## config.mk

```make
export PLATFORM = ihp-sg13g2
export DESIGN_NAME = game_mode_ctrl_flat
export DESIGN_NICKNAME = d
export VERILOG_FILES = /design/src/rtl/game_pkg.sv /design/src/rtl/game_mode_ctrl_if.sv /design/src/rtl/btn_debounce.sv /design/src/rtl/game_mode_ctrl.sv /design/src/flat_wrapper.sv
export SDC_FILE = /design/constraint.sdc
export NUM_CORES = 1
export LEC_CHECK = 0
export BUFFER_PORTS_ARGS = -buffer_cell sg13g2_buf_4
export CELL_PAD_IN_SITES_DETAIL_PLACEMENT = 1
export CELL_PAD_IN_SITES_GLOBAL_PLACEMENT = 1
export CORE_ASPECT_RATIO = 2
export CORE_UTILIZATION = 40
export DETAILED_ROUTE_END_ITERATION = 8
export PLACE_DENSITY_LB_ADDON = 0.1
export SYNTH_ARGS = -nofsm -noshare
export SYNTH_HDL_FRONTEND = slang
export SYNTH_HIERARCHICAL = 1
export SYNTH_SLANG_ARGS = --single-unit
```

## constraint.sdc

```tcl
create_clock -name clk -period 3.2 [get_ports clk]
set_input_delay 0.32 -clock clk [delete_from_list [all_inputs] [get_ports clk]]
set_output_delay 0.32 -clock clk [all_outputs]
set_load 0.01 [all_outputs]
```

## src/rtl/game_pkg.sv

```systemverilog
// game_pkg: mode codes shared by the game-mode controller and the beep stage,
// plus the controller's state encoding and a counter-width helper.
package game_pkg;

  // Two-bit mode code seen by the beep stage and the rest of the datapath.
  typedef logic [1:0] game_mode_t;

  localparam game_mode_t MODE_IDLE  = 2'b00;
  localparam game_mode_t MODE_START = 2'b01;
  localparam game_mode_t MODE_PLAY  = 2'b10;
  localparam game_mode_t MODE_OVER  = 2'b11;

  // Controller states. The encoding is identical to the mode code, so the
  // registered state can drive gamemode directly with no extra flops.
  typedef enum logic [1:0] {
    ST_IDLE  = 2'b00,
    ST_START = 2'b01,
    ST_PLAY  = 2'b10,
    ST_OVER  = 2'b11
  } game_state_e;

  // Bits needed to hold the values 0 .. n-1, never less than one bit.
  function automatic int unsigned cnt_width(input int unsigned n);
    return (n > 1) ? $clog2(n) : 1;
  endfunction

endpackage

```

## src/rtl/game_mode_ctrl_if.sv

```systemverilog
// game_mode_ctrl_if: button/collision inputs and mode outputs of the
// game-mode controller. The game side uses the master modport, the
// controller uses the slave modport.
interface game_mode_ctrl_if;
  import game_pkg::*;

  logic       btn_start;
  logic       hit;
  game_mode_t gamemode;
  logic       mode_changed;
  logic       paused;

  modport master (
    output btn_start,
    output hit,
    input  gamemode,
    input  mode_changed,
    input  paused
  );

  modport slave (
    input  btn_start,
    input  hit,
    output gamemode,
    output mode_changed,
    output paused
  );

endinterface

```

## src/rtl/btn_debounce.sv

```systemverilog
// btn_debounce: 2-FF synchronizer, stability counter and rising-edge pulse
// for a raw asynchronous push button. press is a registered one-cycle pulse
// issued the cycle after the debounced level flips 0->1.
module btn_debounce #(
  parameter int unsigned DEBOUNCE_CYCLES = 1_000_000
) (
  input  logic clk,
  input  logic rst,
  input  logic btn_in,
  output logic press
);
  import game_pkg::*;

  localparam int unsigned         CW       = cnt_width(DEBOUNCE_CYCLES);
  localparam logic [CW-1:0]       CNT_LAST = CW'(DEBOUNCE_CYCLES - 1);

  logic          sync1_q, sync1_d;
  logic          sync2_q, sync2_d;
  logic          level_q, level_d;
  logic          level_dly_q, level_dly_d;
  logic          press_q, press_d;
  logic [CW-1:0] cnt_q, cnt_d;

  // Synchronize, count cycles of disagreement, flip the level after enough of them.
  always_comb begin
    sync1_d     = btn_in;
    sync2_d     = sync1_q;
    level_d     = level_q;
    cnt_d       = '0;
    level_dly_d = level_q;
    press_d     = level_q & ~level_dly_q;
    if (sync2_q != level_q) begin
      if (cnt_q == CNT_LAST) begin
        level_d = sync2_q;
        cnt_d   = '0;
      end else begin
        cnt_d = cnt_q + CW'(1);
      end
    end
  end

  // State register; the synchronous reset clears the whole button path.
  always_ff @(posedge clk) begin
    if (rst) begin
      sync1_q     <= 1'b0;
      sync2_q     <= 1'b0;
      level_q     <= 1'b0;
      level_dly_q <= 1'b0;
      press_q     <= 1'b0;
      cnt_q       <= '0;
    end else begin
      sync1_q     <= sync1_d;
      sync2_q     <= sync2_d;
      level_q     <= level_d;
      level_dly_q <= level_dly_d;
      press_q     <= press_d;
      cnt_q       <= cnt_d;
    end
  end

  assign press = press_q;

endmodule

```

## src/rtl/game_mode_ctrl.sv

```systemverilog
// game_mode_ctrl: sequences IDLE -> START -> PLAY -> OVER -> IDLE and drives
// the 2-bit gamemode code. START and OVER are fixed-length windows timed by a
// single up-counter that is cleared on every state change.
// Optional feature macro: GAME_PAUSE_EN -- when defined, a press in PLAY
// toggles paused and hit is masked while paused; otherwise paused is 0.
module game_mode_ctrl
  import game_pkg::*;
#(
  parameter int unsigned DEBOUNCE_CYCLES = 1_000_000,
  parameter int unsigned START_CYCLES    = 200_000_000,
  parameter int unsigned OVER_CYCLES     = 300_000_000
) (
  input logic              clk,
  input logic              rst,
  game_mode_ctrl_if.slave  bus
);

  localparam int unsigned   TMAX       = (START_CYCLES > OVER_CYCLES) ? START_CYCLES : OVER_CYCLES;
  localparam int unsigned   TW         = cnt_width(TMAX);
  localparam logic [TW-1:0] START_LAST = TW'(START_CYCLES - 1);
  localparam logic [TW-1:0] OVER_LAST  = TW'(OVER_CYCLES - 1);

  logic          press;
  game_state_e   state_q, state_d;
  logic [TW-1:0] timer_q, timer_d;
  logic          mode_changed_q, mode_changed_d;
`ifdef GAME_PAUSE_EN
  logic          paused_q, paused_d;
`endif

  btn_debounce #(
    .DEBOUNCE_CYCLES (DEBOUNCE_CYCLES)
  ) u_btn_debounce (
    .clk    (clk),
    .rst    (rst),
    .btn_in (bus.btn_start),
    .press  (press)
  );

  // Next state, window timer and change pulse; hit wins over a same-cycle press.
  always_comb begin
    state_d = state_q;
    timer_d = timer_q + TW'(1);
`ifdef GAME_PAUSE_EN
    paused_d = paused_q;
`endif
    case (state_q)
      ST_IDLE: begin
        timer_d = '0;
        if (press) state_d = ST_START;
      end
      ST_START: begin
        if (timer_q == START_LAST) state_d = ST_PLAY;
      end
      ST_PLAY: begin
        timer_d = '0;
`ifdef GAME_PAUSE_EN
        if (bus.hit && !paused_q) begin
          state_d  = ST_OVER;
          paused_d = 1'b0;
        end else if (press) begin
          paused_d = ~paused_q;
        end
`else
        if (bus.hit) state_d = ST_OVER;
`endif
      end
      ST_OVER: begin
        if (timer_q == OVER_LAST) state_d = ST_IDLE;
      end
      default: state_d = ST_IDLE;
    endcase
    if (state_d != state_q) timer_d = '0;
    mode_changed_d = (state_d != state_q);
  end

  // Mode register; reset returns to IDLE without raising mode_changed.
  always_ff @(posedge clk) begin
    if (rst) begin
      state_q        <= ST_IDLE;
      timer_q        <= '0;
      mode_changed_q <= 1'b0;
`ifdef GAME_PAUSE_EN
      paused_q       <= 1'b0;
`endif
    end else begin
      state_q        <= state_d;
      timer_q        <= timer_d;
      mode_changed_q <= mode_changed_d;
`ifdef GAME_PAUSE_EN
      paused_q       <= paused_d;
`endif
    end
  end

  assign bus.gamemode     = game_mode_t'(state_q);
  assign bus.mode_changed = mode_changed_q;
`ifdef GAME_PAUSE_EN
  assign bus.paused       = paused_q;
`else
  assign bus.paused       = 1'b0;
`endif

endmodule

```

## src/flat_wrapper.sv

```systemverilog
// flat-port wrapper written by rule: the top's interface ports become plain ports
module game_mode_ctrl_flat import game_pkg::*;
#(
  parameter int unsigned DEBOUNCE_CYCLES = 1_000_000,
  parameter int unsigned START_CYCLES    = 200_000_000,
  parameter int unsigned OVER_CYCLES     = 300_000_000
)
  (clk, rst, bus_btn_start, bus_hit, bus_gamemode, bus_mode_changed, bus_paused);
  game_mode_ctrl_if bus_i ();
  input logic clk;
  input logic rst;
  input wire logic [$bits(bus_i.btn_start)-1:0] bus_btn_start;
  input wire logic [$bits(bus_i.hit)-1:0] bus_hit;
  output wire logic [$bits(bus_i.gamemode)-1:0] bus_gamemode;
  output wire logic [$bits(bus_i.mode_changed)-1:0] bus_mode_changed;
  output wire logic [$bits(bus_i.paused)-1:0] bus_paused;
  assign bus_i.btn_start = bus_btn_start;
  assign bus_i.hit = bus_hit;
  assign bus_gamemode = bus_i.gamemode;
  assign bus_mode_changed = bus_i.mode_changed;
  assign bus_paused = bus_i.paused;
  game_mode_ctrl #(.DEBOUNCE_CYCLES(DEBOUNCE_CYCLES), .START_CYCLES(START_CYCLES), .OVER_CYCLES(OVER_CYCLES)) u_core (.clk(clk), .rst(rst), .bus(bus_i));
endmodule
```

==> out/results.tsv, run 1 <==
stage	metric	value	unit
cells_and_area	footprint of the multi-input gates	0.00211	sq mm
timing	Slew Limit Fails	0	
timing	Hold Fails Final Rpt	0	
timing	Final period util	57.9	%
setup_path	worst-path cell chain	nand4_1, buf_1, or2_1, or3_1, o21ai_1, buf_1, buf_1, nor2_1	
min_path	cell count of the worst hold path	2	
die	Die Span Y	195	um
synthesis	Yosys reg bits	57	
clock_network	total clock sinks	57	
setup_path	Slowest-stage cell, CP	o21ai_1	
routing	Routed Antenna Nets	0	
setup_path	R2R cell count	8	
die	Die W	115	um
outcome	violated checks	max-fanout violations	
setup_path	Data arrival, critical path	2.03	ns
timing	setup repair after global routing missed its margin	no	
synthesis	dominant cell type by area after synthesis	dfrbpq_1	
timing	skew final	0.00964	ns
setup_path	Critical Path Stages	8	
setup_path	WP buf/inv	3	
clock_network	CTS clk-pin slew, worst paths	0.03	ns
power_and_ir_drop	Leak	374	nW
routing	drt first pass iters	4	
cells_and_area	Finished Cell Area	0.00630	sq mm
timing	Setup TNS	0	ns
synthesis	commonest cells in the netlist	57 x dfrbpq_1, 52 x nor2_1, 29 x xor2_1, 19 x nand2_1, 19 x xnor2_1	
synthesis	Syn Area/Cell	18.1	sq um
place	placer congestion estimate	0.436	
cells_and_area	Nets	363	
timing	worst hold slack	0.183	ns
cells_and_area	register area	0.00279	sq mm
global_route	largest net degree at the start of global routing	17	
synthesis	Cells after Synth	282	
cells_and_area	# fillers	809	
place	input/output buffers	6	
routing	Metal4 wire len	97	um
power_and_ir_drop	Max VDD drop	6.59	mV
timing	max-fanout violation count	1	
place	Post-DP HPWL	5.71	mm
die	row count	41	
routing	Via density	5.28	
timing	max frequency	540	MHz
timing	# setup viols final	0	
synthesis	Synth Cell Area	0.00511	sq mm
setup_path	most frequent CP cell	buf_1	
die	Core Region	0.0123	sq mm
setup_path	Setup CP Type	flip-flop to flip-flop	
setup_path	startpoint types	flip-flop	
die	die area	0.0224	sq mm
outcome	outcome	complete, but fails checks	
global_route	vias in the first global route	2060	
job	Max Cap Violations	0	
setup_path	CP required	3.37	ns
synthesis	most area-consuming cells after synthesis	dfrbpq_1 55%, xor2_1 8.2%, nor2_1 7.4%	
clock_network	Post-CTS Hold Buffers	0	
routing	WL final	7.54	mm
timing	Slew @ Worst Pin	0.437	ns
synthesis	top cell type's share of synthesized area	54.7	%
synthesis	Seq/Total Area, Yosys	54.7	%
clock_network	post-cts resize count	0	
synthesis	Warnings, synthesis	5	
min_path	HP Class	primary input to flip-flop	
synthesis	Synth Flop Type	dfrbpq_1	
cells_and_area	area grow syn2layout	23.3	%
synthesis	Synth cell types	29	
routing	drt wl/cell	20.7	um
die	tap cells	0	
cells_and_area	antenna cells	0	
clock_network	CTS max path bufs	2	
power_and_ir_drop	Cell Pwr Density	318	mW/mm^2
timing	Relative slew margins	82.6	%
setup_path	Crit. End Element	flip-flop	
routing	Metal2 WL	5.15	mm
cells_and_area	layout cell share with drive strength beyond 1	7.97	%
global_route	gr usage total	5.28	%
clock_network	clock root cell	buf_8	
cells_and_area	Core Util, Final	51.3	%
global_route	gr ovfl total	0	
clock_network	H-tree Lvls	4	
routing	DRT iter0 DRCs	64	
clock_network	postcts setup bufs	0	
global_route	initial antenna violation count	0	
setup_path	crit-path max cell delay	0.33	ns
die	IO Pins	8	
synthesis	most frequent cell after synthesis	dfrbpq_1	
setup_path	family with the most delay on the worst path	buffers and inverters	
setup_path	CP Max Fanout	8	
routing	via count	1921	
clock_network	insertion delay to the later sink of the worst-skew pair	0.30	ns
timing	final critical-path required period	1.85	ns
clock_network	CTS tree	built	
clock_network	CTS Buf Count	17	
die	Initial Util	41.6	%
place	DP Area	0.00551	sq mm
routing	Remaining DRCs	0	
routing	Routed Metal3 length	2.28	mm
global_route	first-pass GRT wire length	12.7	mm
power by group:
part / internal, W / switching (W)
sequential: 0.000967 / 0.000000550
combinational: 0.00000327 / 0.0000104
clock: 0.000753 / 0.000271
kinds of logic (layout without fill, tap and decap cells):
logic type | count (synthesis) | in the layout | share of synthesized area, %
compound gates | 10 | 10 | 1.99
other cells | 3 | 58 | 0.426
xor+xnor | 48 | 48 | 13.6
buf+inv | 19 | 46 | 3.62
flops | 57 | 57 | 54.7
simple gates | 145 | 145 | 25.7
cell type report:
cell class              instances  area share, %
clock buffers                  17           11.9
clock inverters                 7          0.605
inverters                       8          0.691
multi-input cells             203           33.5
flip-flops and latches         57           44.3
tie cells                      58           6.68
repair buffers                 14           2.30
metal layers:
layer	part of all wire, %	up-vias	GRT usage, %
Metal4	1.3	4	0
Metal2	68	816	15.7
Metal5	0.16	-	0
Metal1	-	1083	-
Metal3	30	18	6.21
state kept, by name (all words and copies together) (netlist names):
name and count:
u_core/u_btn_debounce/level_dly_q 1, u_core/bus.mode_changed 1, u_core/u_btn_debounce/cnt_q 20, u_core/u_btn_debounce/level_dly_d 1
u_core/u_btn_debounce/sync1_q 1, u_core/u_btn_debounce/sync2_q 1, u_core/bus.gamemode 2, u_core/timer_q 29
u_core/u_btn_debounce/press 1
per-stage QoR:
stage | cells | setup slack, ns | total power [W]
after floorplan | 337 | 1.96 | 0.000986
after global placement | 340 | 1.40 | 0.000988
after detailed placement | 340 | 1.33 | 0.000988
after CTS | 364 | 1.31 | 0.00202
after global routing | 364 | 1.12 | 0.00206
final | 364 | 1.35 | 0.00200
layout by cell type, fill, tap and decap left out, types with 2 or more instances in the layout:
cell type  instances
dfrbpq_1          57
tiehi             57
nor2_1            52
xor2_1            29
nand2_1           19
xnor2_1           19
buf_16            16
nand4_1           16
inv_1             15
nand3_1           15
buf_1              8
and2_1             7
nor4_1             7
buf_4              6
nor2b_1            6
or2_1              4
nand2b_1           4
nor4_2             4
a21oi_1            4
and4_1             3
o21ai_1            3
a21o_1             3
nor3_1             3
nor2_2             2
worst paths after layout:
kind,startpoint,end,slack [ns]
max,u_core/timer_q[0],u_core/timer_q[14],1.35
min,bus_btn_start,u_core/u_btn_debounce/sync1_q,0.18
max reg2reg,u_core/timer_q[0],u_core/timer_q[14],1.35
min reg2reg,u_core/u_btn_debounce/level_dly_q,u_core/u_btn_debounce/press,0.23
No activity file was read; power rests on OpenSTA's default activity.
==> run 2, diff against run 1 <==
==> constraint.sdc (replaced) <==
create_clock -name clk -period 1.58 [get_ports clk]
set_input_delay 0.158 -clock clk [delete_from_list [all_inputs] [get_ports clk]]
set_output_delay 0.158 -clock clk [all_outputs]
set_load 0.01 [all_outputs]
==> out/results.tsv, run 2 (same netlist as run 1, synthesis figures left out) <==
stage	metric	value	unit
cells_and_area	most frequent cells in the layout	57 x dfrbpq_1, 57 x tiehi, 52 x nor2_1	
die	row count	41	
routing	Via density	5.18	
setup_path	Worst Setup SP	u_core/timer_q[18]	
power_and_ir_drop	clock power share	51.0	%
cells_and_area	layout cell share with drive strength beyond 1	9.63	%
setup_path	family with the most delay on the worst path	simple AND/OR/NAND/NOR gates	
routing	via count	1939	
outcome	violated checks	max-fanout violations	
global_route	largest net degree at the start of global routing	17	
place	Post-DP HPWL	6.05	mm
routing	Routed Metal3 length	2.31	mm
power_and_ir_drop	Cell Pwr Density	632	mW/mm^2
setup_path	Data arrival, critical path	1.57	ns
timing	setup repair after global routing missed its margin	no	
routing	drt wl/cell	20.9	um
power_and_ir_drop	Sequential Power Share	48.3	%
timing	max frequency	716	MHz
clock_network	insertion delay to the later sink of the worst-skew pair	0.29	ns
setup_path	reg2reg end	u_core/timer_q[8]	
power_and_ir_drop	Switching Share	13.9	%
setup_path	Slowest-stage cell, CP	nor4_1	
die	Die Span Y	195	um
timing	Setup TNS	0	ns
power_and_ir_drop	Net Switching	0.000566	W
min_path	HP Class	primary input to flip-flop	
setup_path	worst-path cell chain	nor4_1, nand4_1, or3_1, o21ai_1, buf_2, buf_1, nor2_1	
setup_path	crit-path max cell delay	0.27	ns
die	IO Pins	8	
routing	Routed Antenna Nets	0	
cells_and_area	area grow syn2layout	25.6	%
clock_network	CTS clk-pin slew, worst paths	0.03	ns
timing	max-fanout violation count	1	
job	Max Cap Violations	0	
setup_path	Critical Path Stages	7	
clock_network	CTS max path bufs	2	
clock_network	H-tree Lvls	4	
die	die area	0.0224	sq mm
routing	WL final	7.82	mm
cells_and_area	antenna cells	0	
global_route	gr ovfl total	0	
outcome	outcome	complete, but fails checks	
global_route	vias in the first global route	2149	
setup_path	R2R cell count	7	
routing	DRT iter0 DRCs	60	
min_path	hold worst-path end	u_core/u_btn_debounce/sync1_q	
power_and_ir_drop	Max VDD drop	7.39	mV
clock_network	CTS Buf Count	17	
clock_network	CTS tree	built	
power_and_ir_drop	Leak	367	nW
cells_and_area	Nets	373	
die	tap cells	0	
clock_network	post-cts resize count	0	
setup_path	startpoint types	flip-flop	
global_route	initial antenna violation count	0	
timing	Slew Limit Fails	0	
cells_and_area	max reg flops	29	
setup_path	Crit. End Element	flip-flop	
routing	Remaining DRCs	0	
timing	skew final	0.00889	ns
place	DP Area	0.00561	sq mm
die	Initial Util	41.6	%
timing	Hold Fails Final Rpt	0	
setup_path	Setup CP Type	flip-flop to flip-flop	
min_path	Hold Crit Start	bus_btn_start	
global_route	first-pass GRT wire length	13.3	mm
timing	Relative slew margins	85.9	%
cells_and_area	Finished Cell Area	0.00642	sq mm
power_and_ir_drop	internal power	0.00349	W
clock_network	total clock sinks	57	
place	placer congestion estimate	0.436	
place	input/output buffers	6	
power_and_ir_drop	Combinational Power Share	0.7	%
setup_path	FF-to-FF setup slack	0.18	ns
setup_path	CP Max Fanout	5	
routing	Metal4 wire len	117	um
die	Core Region	0.0123	sq mm
die	Die W	115	um
min_path	cell count of the worst hold path	2	
routing	drt first pass iters	4	
clock_network	clock root cell	buf_8	
routing	Metal2 WL	5.40	mm
timing	final critical-path required period	1.40	ns
timing	# setup viols final	0	
timing	Final period util	88.4	%
timing	Slew @ Worst Pin	0.353	ns
cells_and_area	Most flops, register	u_core/timer_q	
global_route	gr usage total	5.51	%
setup_path	WP buf/inv	2	
setup_path	reg-to-reg critical path startpoint	u_core/timer_q[18]	
cells_and_area	# fillers	820	
setup_path	CP required	1.75	ns
==> run 2: changes by cell type in the layout (fill, tap and decap cells not counted), sizes merged <==
cell and change:
buf +10
==> run 2: area by class of cell <==
cell class	instances	area, sq um	area share, %
timing repair buffer	24	265	4.13
clock inverter	7	38.1	0.594
tie	58	421	6.56
inverter	8	43.5	0.678
sequential	57	2790	43.5
clock buffer	17	749	11.7
multi-input combinational	203	2110	32.9
==> run 2: how the worst max path moves through the flow <==
| stage | to | slack [ns] |
|---|---|---|
| floorplan | u_core/u_btn_debounce/cnt_q[19] | 0.34 |
| global placement | u_core/timer_q[25] | 0.20 |
| detailed placement | u_core/timer_q[26] | 0.18 |
| CTS | u_core/timer_q[24] | 0.11 |
| global route | u_core/timer_q[6] | 0.04 |
| finish | u_core/timer_q[8] | 0.18 |
==> run 2: worst register-to-register path, delay by kind of cell (launching register included) <==
kind	cells	stage delay (ns)
compound gates	1	0.12
buf+inv	2	0.24
flops	1	0.21
simple gates	4	0.70
==> run 2: per-stage QoR <==
| stage | setup slack (ns) | utilization (%) | std cells | hold slack, ns | power (W) |
|---|---|---|---|---|---|
| floorplan | 0.338 | - | 337 | 0.211 | 0.00200 |
| global placement | 0.197 | 45.7 | 348 | 0.221 | 0.00200 |
| detailed placement | 0.184 | 45.7 | 348 | 0.232 | 0.00200 |
| CTS | 0.114 | 52.1 | 372 | 0.00817 | 0.00409 |
| global route | 0.0408 | 52.3 | 374 | 0.00688 | 0.00417 |
| finish | 0.184 | 52.3 | 374 | 0.0224 | 0.00405 |
==> run 2: layer usage <==
layer / up-vias / part of all wire [%] / global-route usage [%]
Metal5: - / 0 / 0
Metal4: 0 / 1.5 / 0
Metal3: 20 / 29 / 6.45
Metal2: 814 / 69 / 16.4
Metal1: 1105 / - / -
==> run 2: timing repair <==
action,in CTS,in global routing
hold buffers,0,0
endpoints found under the setup margin,0,3
hold endpoints to repair,0,0
setup buffers,0,2
==> run 2: power groups by stage <==
stage,Sequential [W],Combinational [W],Clock [W]
final,0.00196,0.0000278,0.00207
after global routing,0.00196,0.0000338,0.00218
after floorplan,0.00197,0.0000216,0
after global placement,0.00198,0.0000259,0
after CTS,0.00196,0.0000260,0.00211
after detailed placement,0.00198,0.0000258,0
==> run 3, diff against run 2 <==
--- a/config.mk
+++ b/config.mk
@@ -9,9 +9,12 @@
 export CELL_PAD_IN_SITES_DETAIL_PLACEMENT = 1
 export CELL_PAD_IN_SITES_GLOBAL_PLACEMENT = 1
 export CORE_ASPECT_RATIO = 2
+export CORE_MARGIN = 30
 export CORE_UTILIZATION = 40
+export CTS_CLUSTER_DIAMETER = 50
 export DETAILED_ROUTE_END_ITERATION = 8
 export PLACE_DENSITY_LB_ADDON = 0.1
+export RECOVER_POWER = 50
 export SYNTH_ARGS = -nofsm -noshare
 export SYNTH_HDL_FRONTEND = slang
 export SYNTH_HIERARCHICAL = 1
==> out/results.tsv, run 3 (same netlist as run 1, synthesis figures left out) <==
stage	metric	value	unit
global_route	gr ovfl total	0	
setup_path	crit-path max cell delay	0.23	ns
power_and_ir_drop	Sequential Power Share	48.3	%
setup_path	WP buf/inv	2	
clock_network	CTS clk-pin slew, worst paths	0.03	ns
die	die area	0.0308	sq mm
global_route	gr usage total	3.60	%
routing	Routed Antenna Nets	0	
global_route	largest net degree at the start of global routing	17	
timing	Relative slew margins	86.9	%
die	Core Region	0.0126	sq mm
cells_and_area	max reg flops	29	
setup_path	worst-path cell chain	nand4_1, or2_1, or3_1, o21ai_1, buf_8, buf_1, nor2_1	
die	IO Pins	8	
min_path	HP Class	primary input to flip-flop	
global_route	first-pass GRT wire length	12.2	mm
cells_and_area	Most flops, register	u_core/timer_q	
setup_path	CP required	1.75	ns
clock_network	CTS tree	built	
timing	max-fanout violation count	1	
timing	max frequency	693	MHz
routing	drt first pass iters	4	
place	placer congestion estimate	0.486	
setup_path	Data arrival, critical path	1.61	ns
outcome	violated checks	max-fanout violations	
die	Die W	140	um
global_route	vias in the first global route	2090	
timing	Hold Fails Final Rpt	0	
cells_and_area	most frequent cells in the layout	57 x dfrbpq_1, 57 x tiehi, 54 x nor2_1	
cells_and_area	antenna cells	0	
global_route	initial antenna violation count	0	
cells_and_area	Layout Cells excl Fill	369	
power_and_ir_drop	Leak	389	nW
setup_path	Setup CP Type	flip-flop to flip-flop	
timing	Final period util	91.3	%
clock_network	insertion delay to the later sink of the worst-skew pair	0.29	ns
routing	drt wl/cell	19.8	um
routing	DRT iter0 DRCs	94	
power_and_ir_drop	clock power share	51.0	%
outcome	outcome	complete, but fails checks	
power_and_ir_drop	Combinational Power Share	0.7	%
routing	Remaining DRCs	0	
clock_network	CTS max path bufs	2	
setup_path	startpoint types	flip-flop	
setup_path	family with the most delay on the worst path	simple AND/OR/NAND/NOR gates	
clock_network	total clock sinks	57	
power_and_ir_drop	internal power	0.00349	W
timing	worst hold slack	0.0361	ns
routing	via count	1941	
job	Max Cap Violations	0	
power_and_ir_drop	Cell Pwr Density	640	mW/mm^2
timing	# setup viols final	0	
power_and_ir_drop	Switching Share	14.0	%
die	tap cells	0	
place	input/output buffers	6	
setup_path	CP Max Fanout	7	
cells_and_area	Nets	368	
die	row count	42	
timing	Slew @ Worst Pin	0.327	ns
timing	setup repair after global routing missed its margin	no	
power_and_ir_drop	Net Switching	0.000570	W
timing	final critical-path required period	1.44	ns
clock_network	clock root cell	buf_8	
routing	WL final	7.29	mm
place	Post-DP HPWL	5.43	mm
power_and_ir_drop	Max VDD drop	13.2	mV
cells_and_area	area grow syn2layout	24.2	%
routing	Via density	5.26	
clock_network	postcts setup bufs	0	
timing	skew final	0.00486	ns
die	Die Span Y	220	um
setup_path	Slowest-stage cell, CP	nand4_1	
clock_network	H-tree Lvls	4	
place	placed cell count	344	
cells_and_area	# fillers	825	
die	Initial Util	40.6	%
clock_network	CTS Buf Count	17	
timing	Slew Limit Fails	0	
timing	Setup TNS	0	ns
cells_and_area	layout cell share with drive strength beyond 1	7.32	%
power_and_ir_drop	overall power	0.00406	W
setup_path	Crit. End Element	flip-flop	
run 3: changes by cell type in the layout (fill, tap and decap cells not counted), moves of 2 or more:
cell | previous run | this run
buf_2 | 4 | 2
buf_4 | 7 | 2
nor2_1 | 52 | 54
nor2_2 | 2 | 0
run 3: repair_timing:
action                                  in CTS  in global routing
hold buffers                                 0                  1
gates resized for setup                      0                  1
endpoints found under the setup margin       0                  1
endpoints found under the hold margin        0                  1
run 3: metrics by stage:
step,util [%],instance area [sq um],setup slack [ns]
2_1_floorplan,-,5510,0.338
3_3_place_gp,44.3,5570,0.213
3_5_place_dp,44.3,5570,0.142
4_1_cts,50.5,6350,0.118
5_1_grt,50.5,6350,0.00499
6_report,50.5,6350,0.138
run 3: path summary, 6_finish.rpt:
path         cells after the start  slack [ns]                               from                          end
max reg2reg                      7        0.14                  u_core/timer_q[0]           u_core/timer_q[10]
min reg2reg                      1        0.23  u_core/u_btn_debounce/level_dly_q  u_core/u_btn_debounce/press
min                              2        0.04                                rst       u_core/bus.gamemode[1]
max                              7        0.14                  u_core/timer_q[0]           u_core/timer_q[10]
run 3: final cells by class:
class / count / area, sq um / share of cell area [%]
inverters: 8 / 43.5 / 0.686
flip-flops and latches: 57 / 2790 / 44.0
repair buffers: 19 / 189 / 2.97
clock buffers: 17 / 749 / 11.8
clock inverters: 7 / 38.1 / 0.600
tie cells: 58 / 421 / 6.63
multi-input cells: 203 / 2110 / 33.3
run 3: per-layer routing:
layer   wire length (um)  vias up  track usage (%)
Metal1                 -     1094                -
Metal2              4300      837             9.53
Metal3              2960       10             5.33
Metal4                34        0           0.0446
Metal5                 0        -                0
run 3: power groups by stage:
stage | clock, W | combinational [W] | sequential [W]
after detailed placement | 0 | 0.0000264 | 0.00198
after floorplan | 0 | 0.0000216 | 0.00197
after CTS | 0.00211 | 0.0000264 | 0.00196
after global placement | 0 | 0.0000260 | 0.00198
after global routing | 0.00219 | 0.0000347 | 0.00196
final | 0.00207 | 0.0000292 | 0.00196
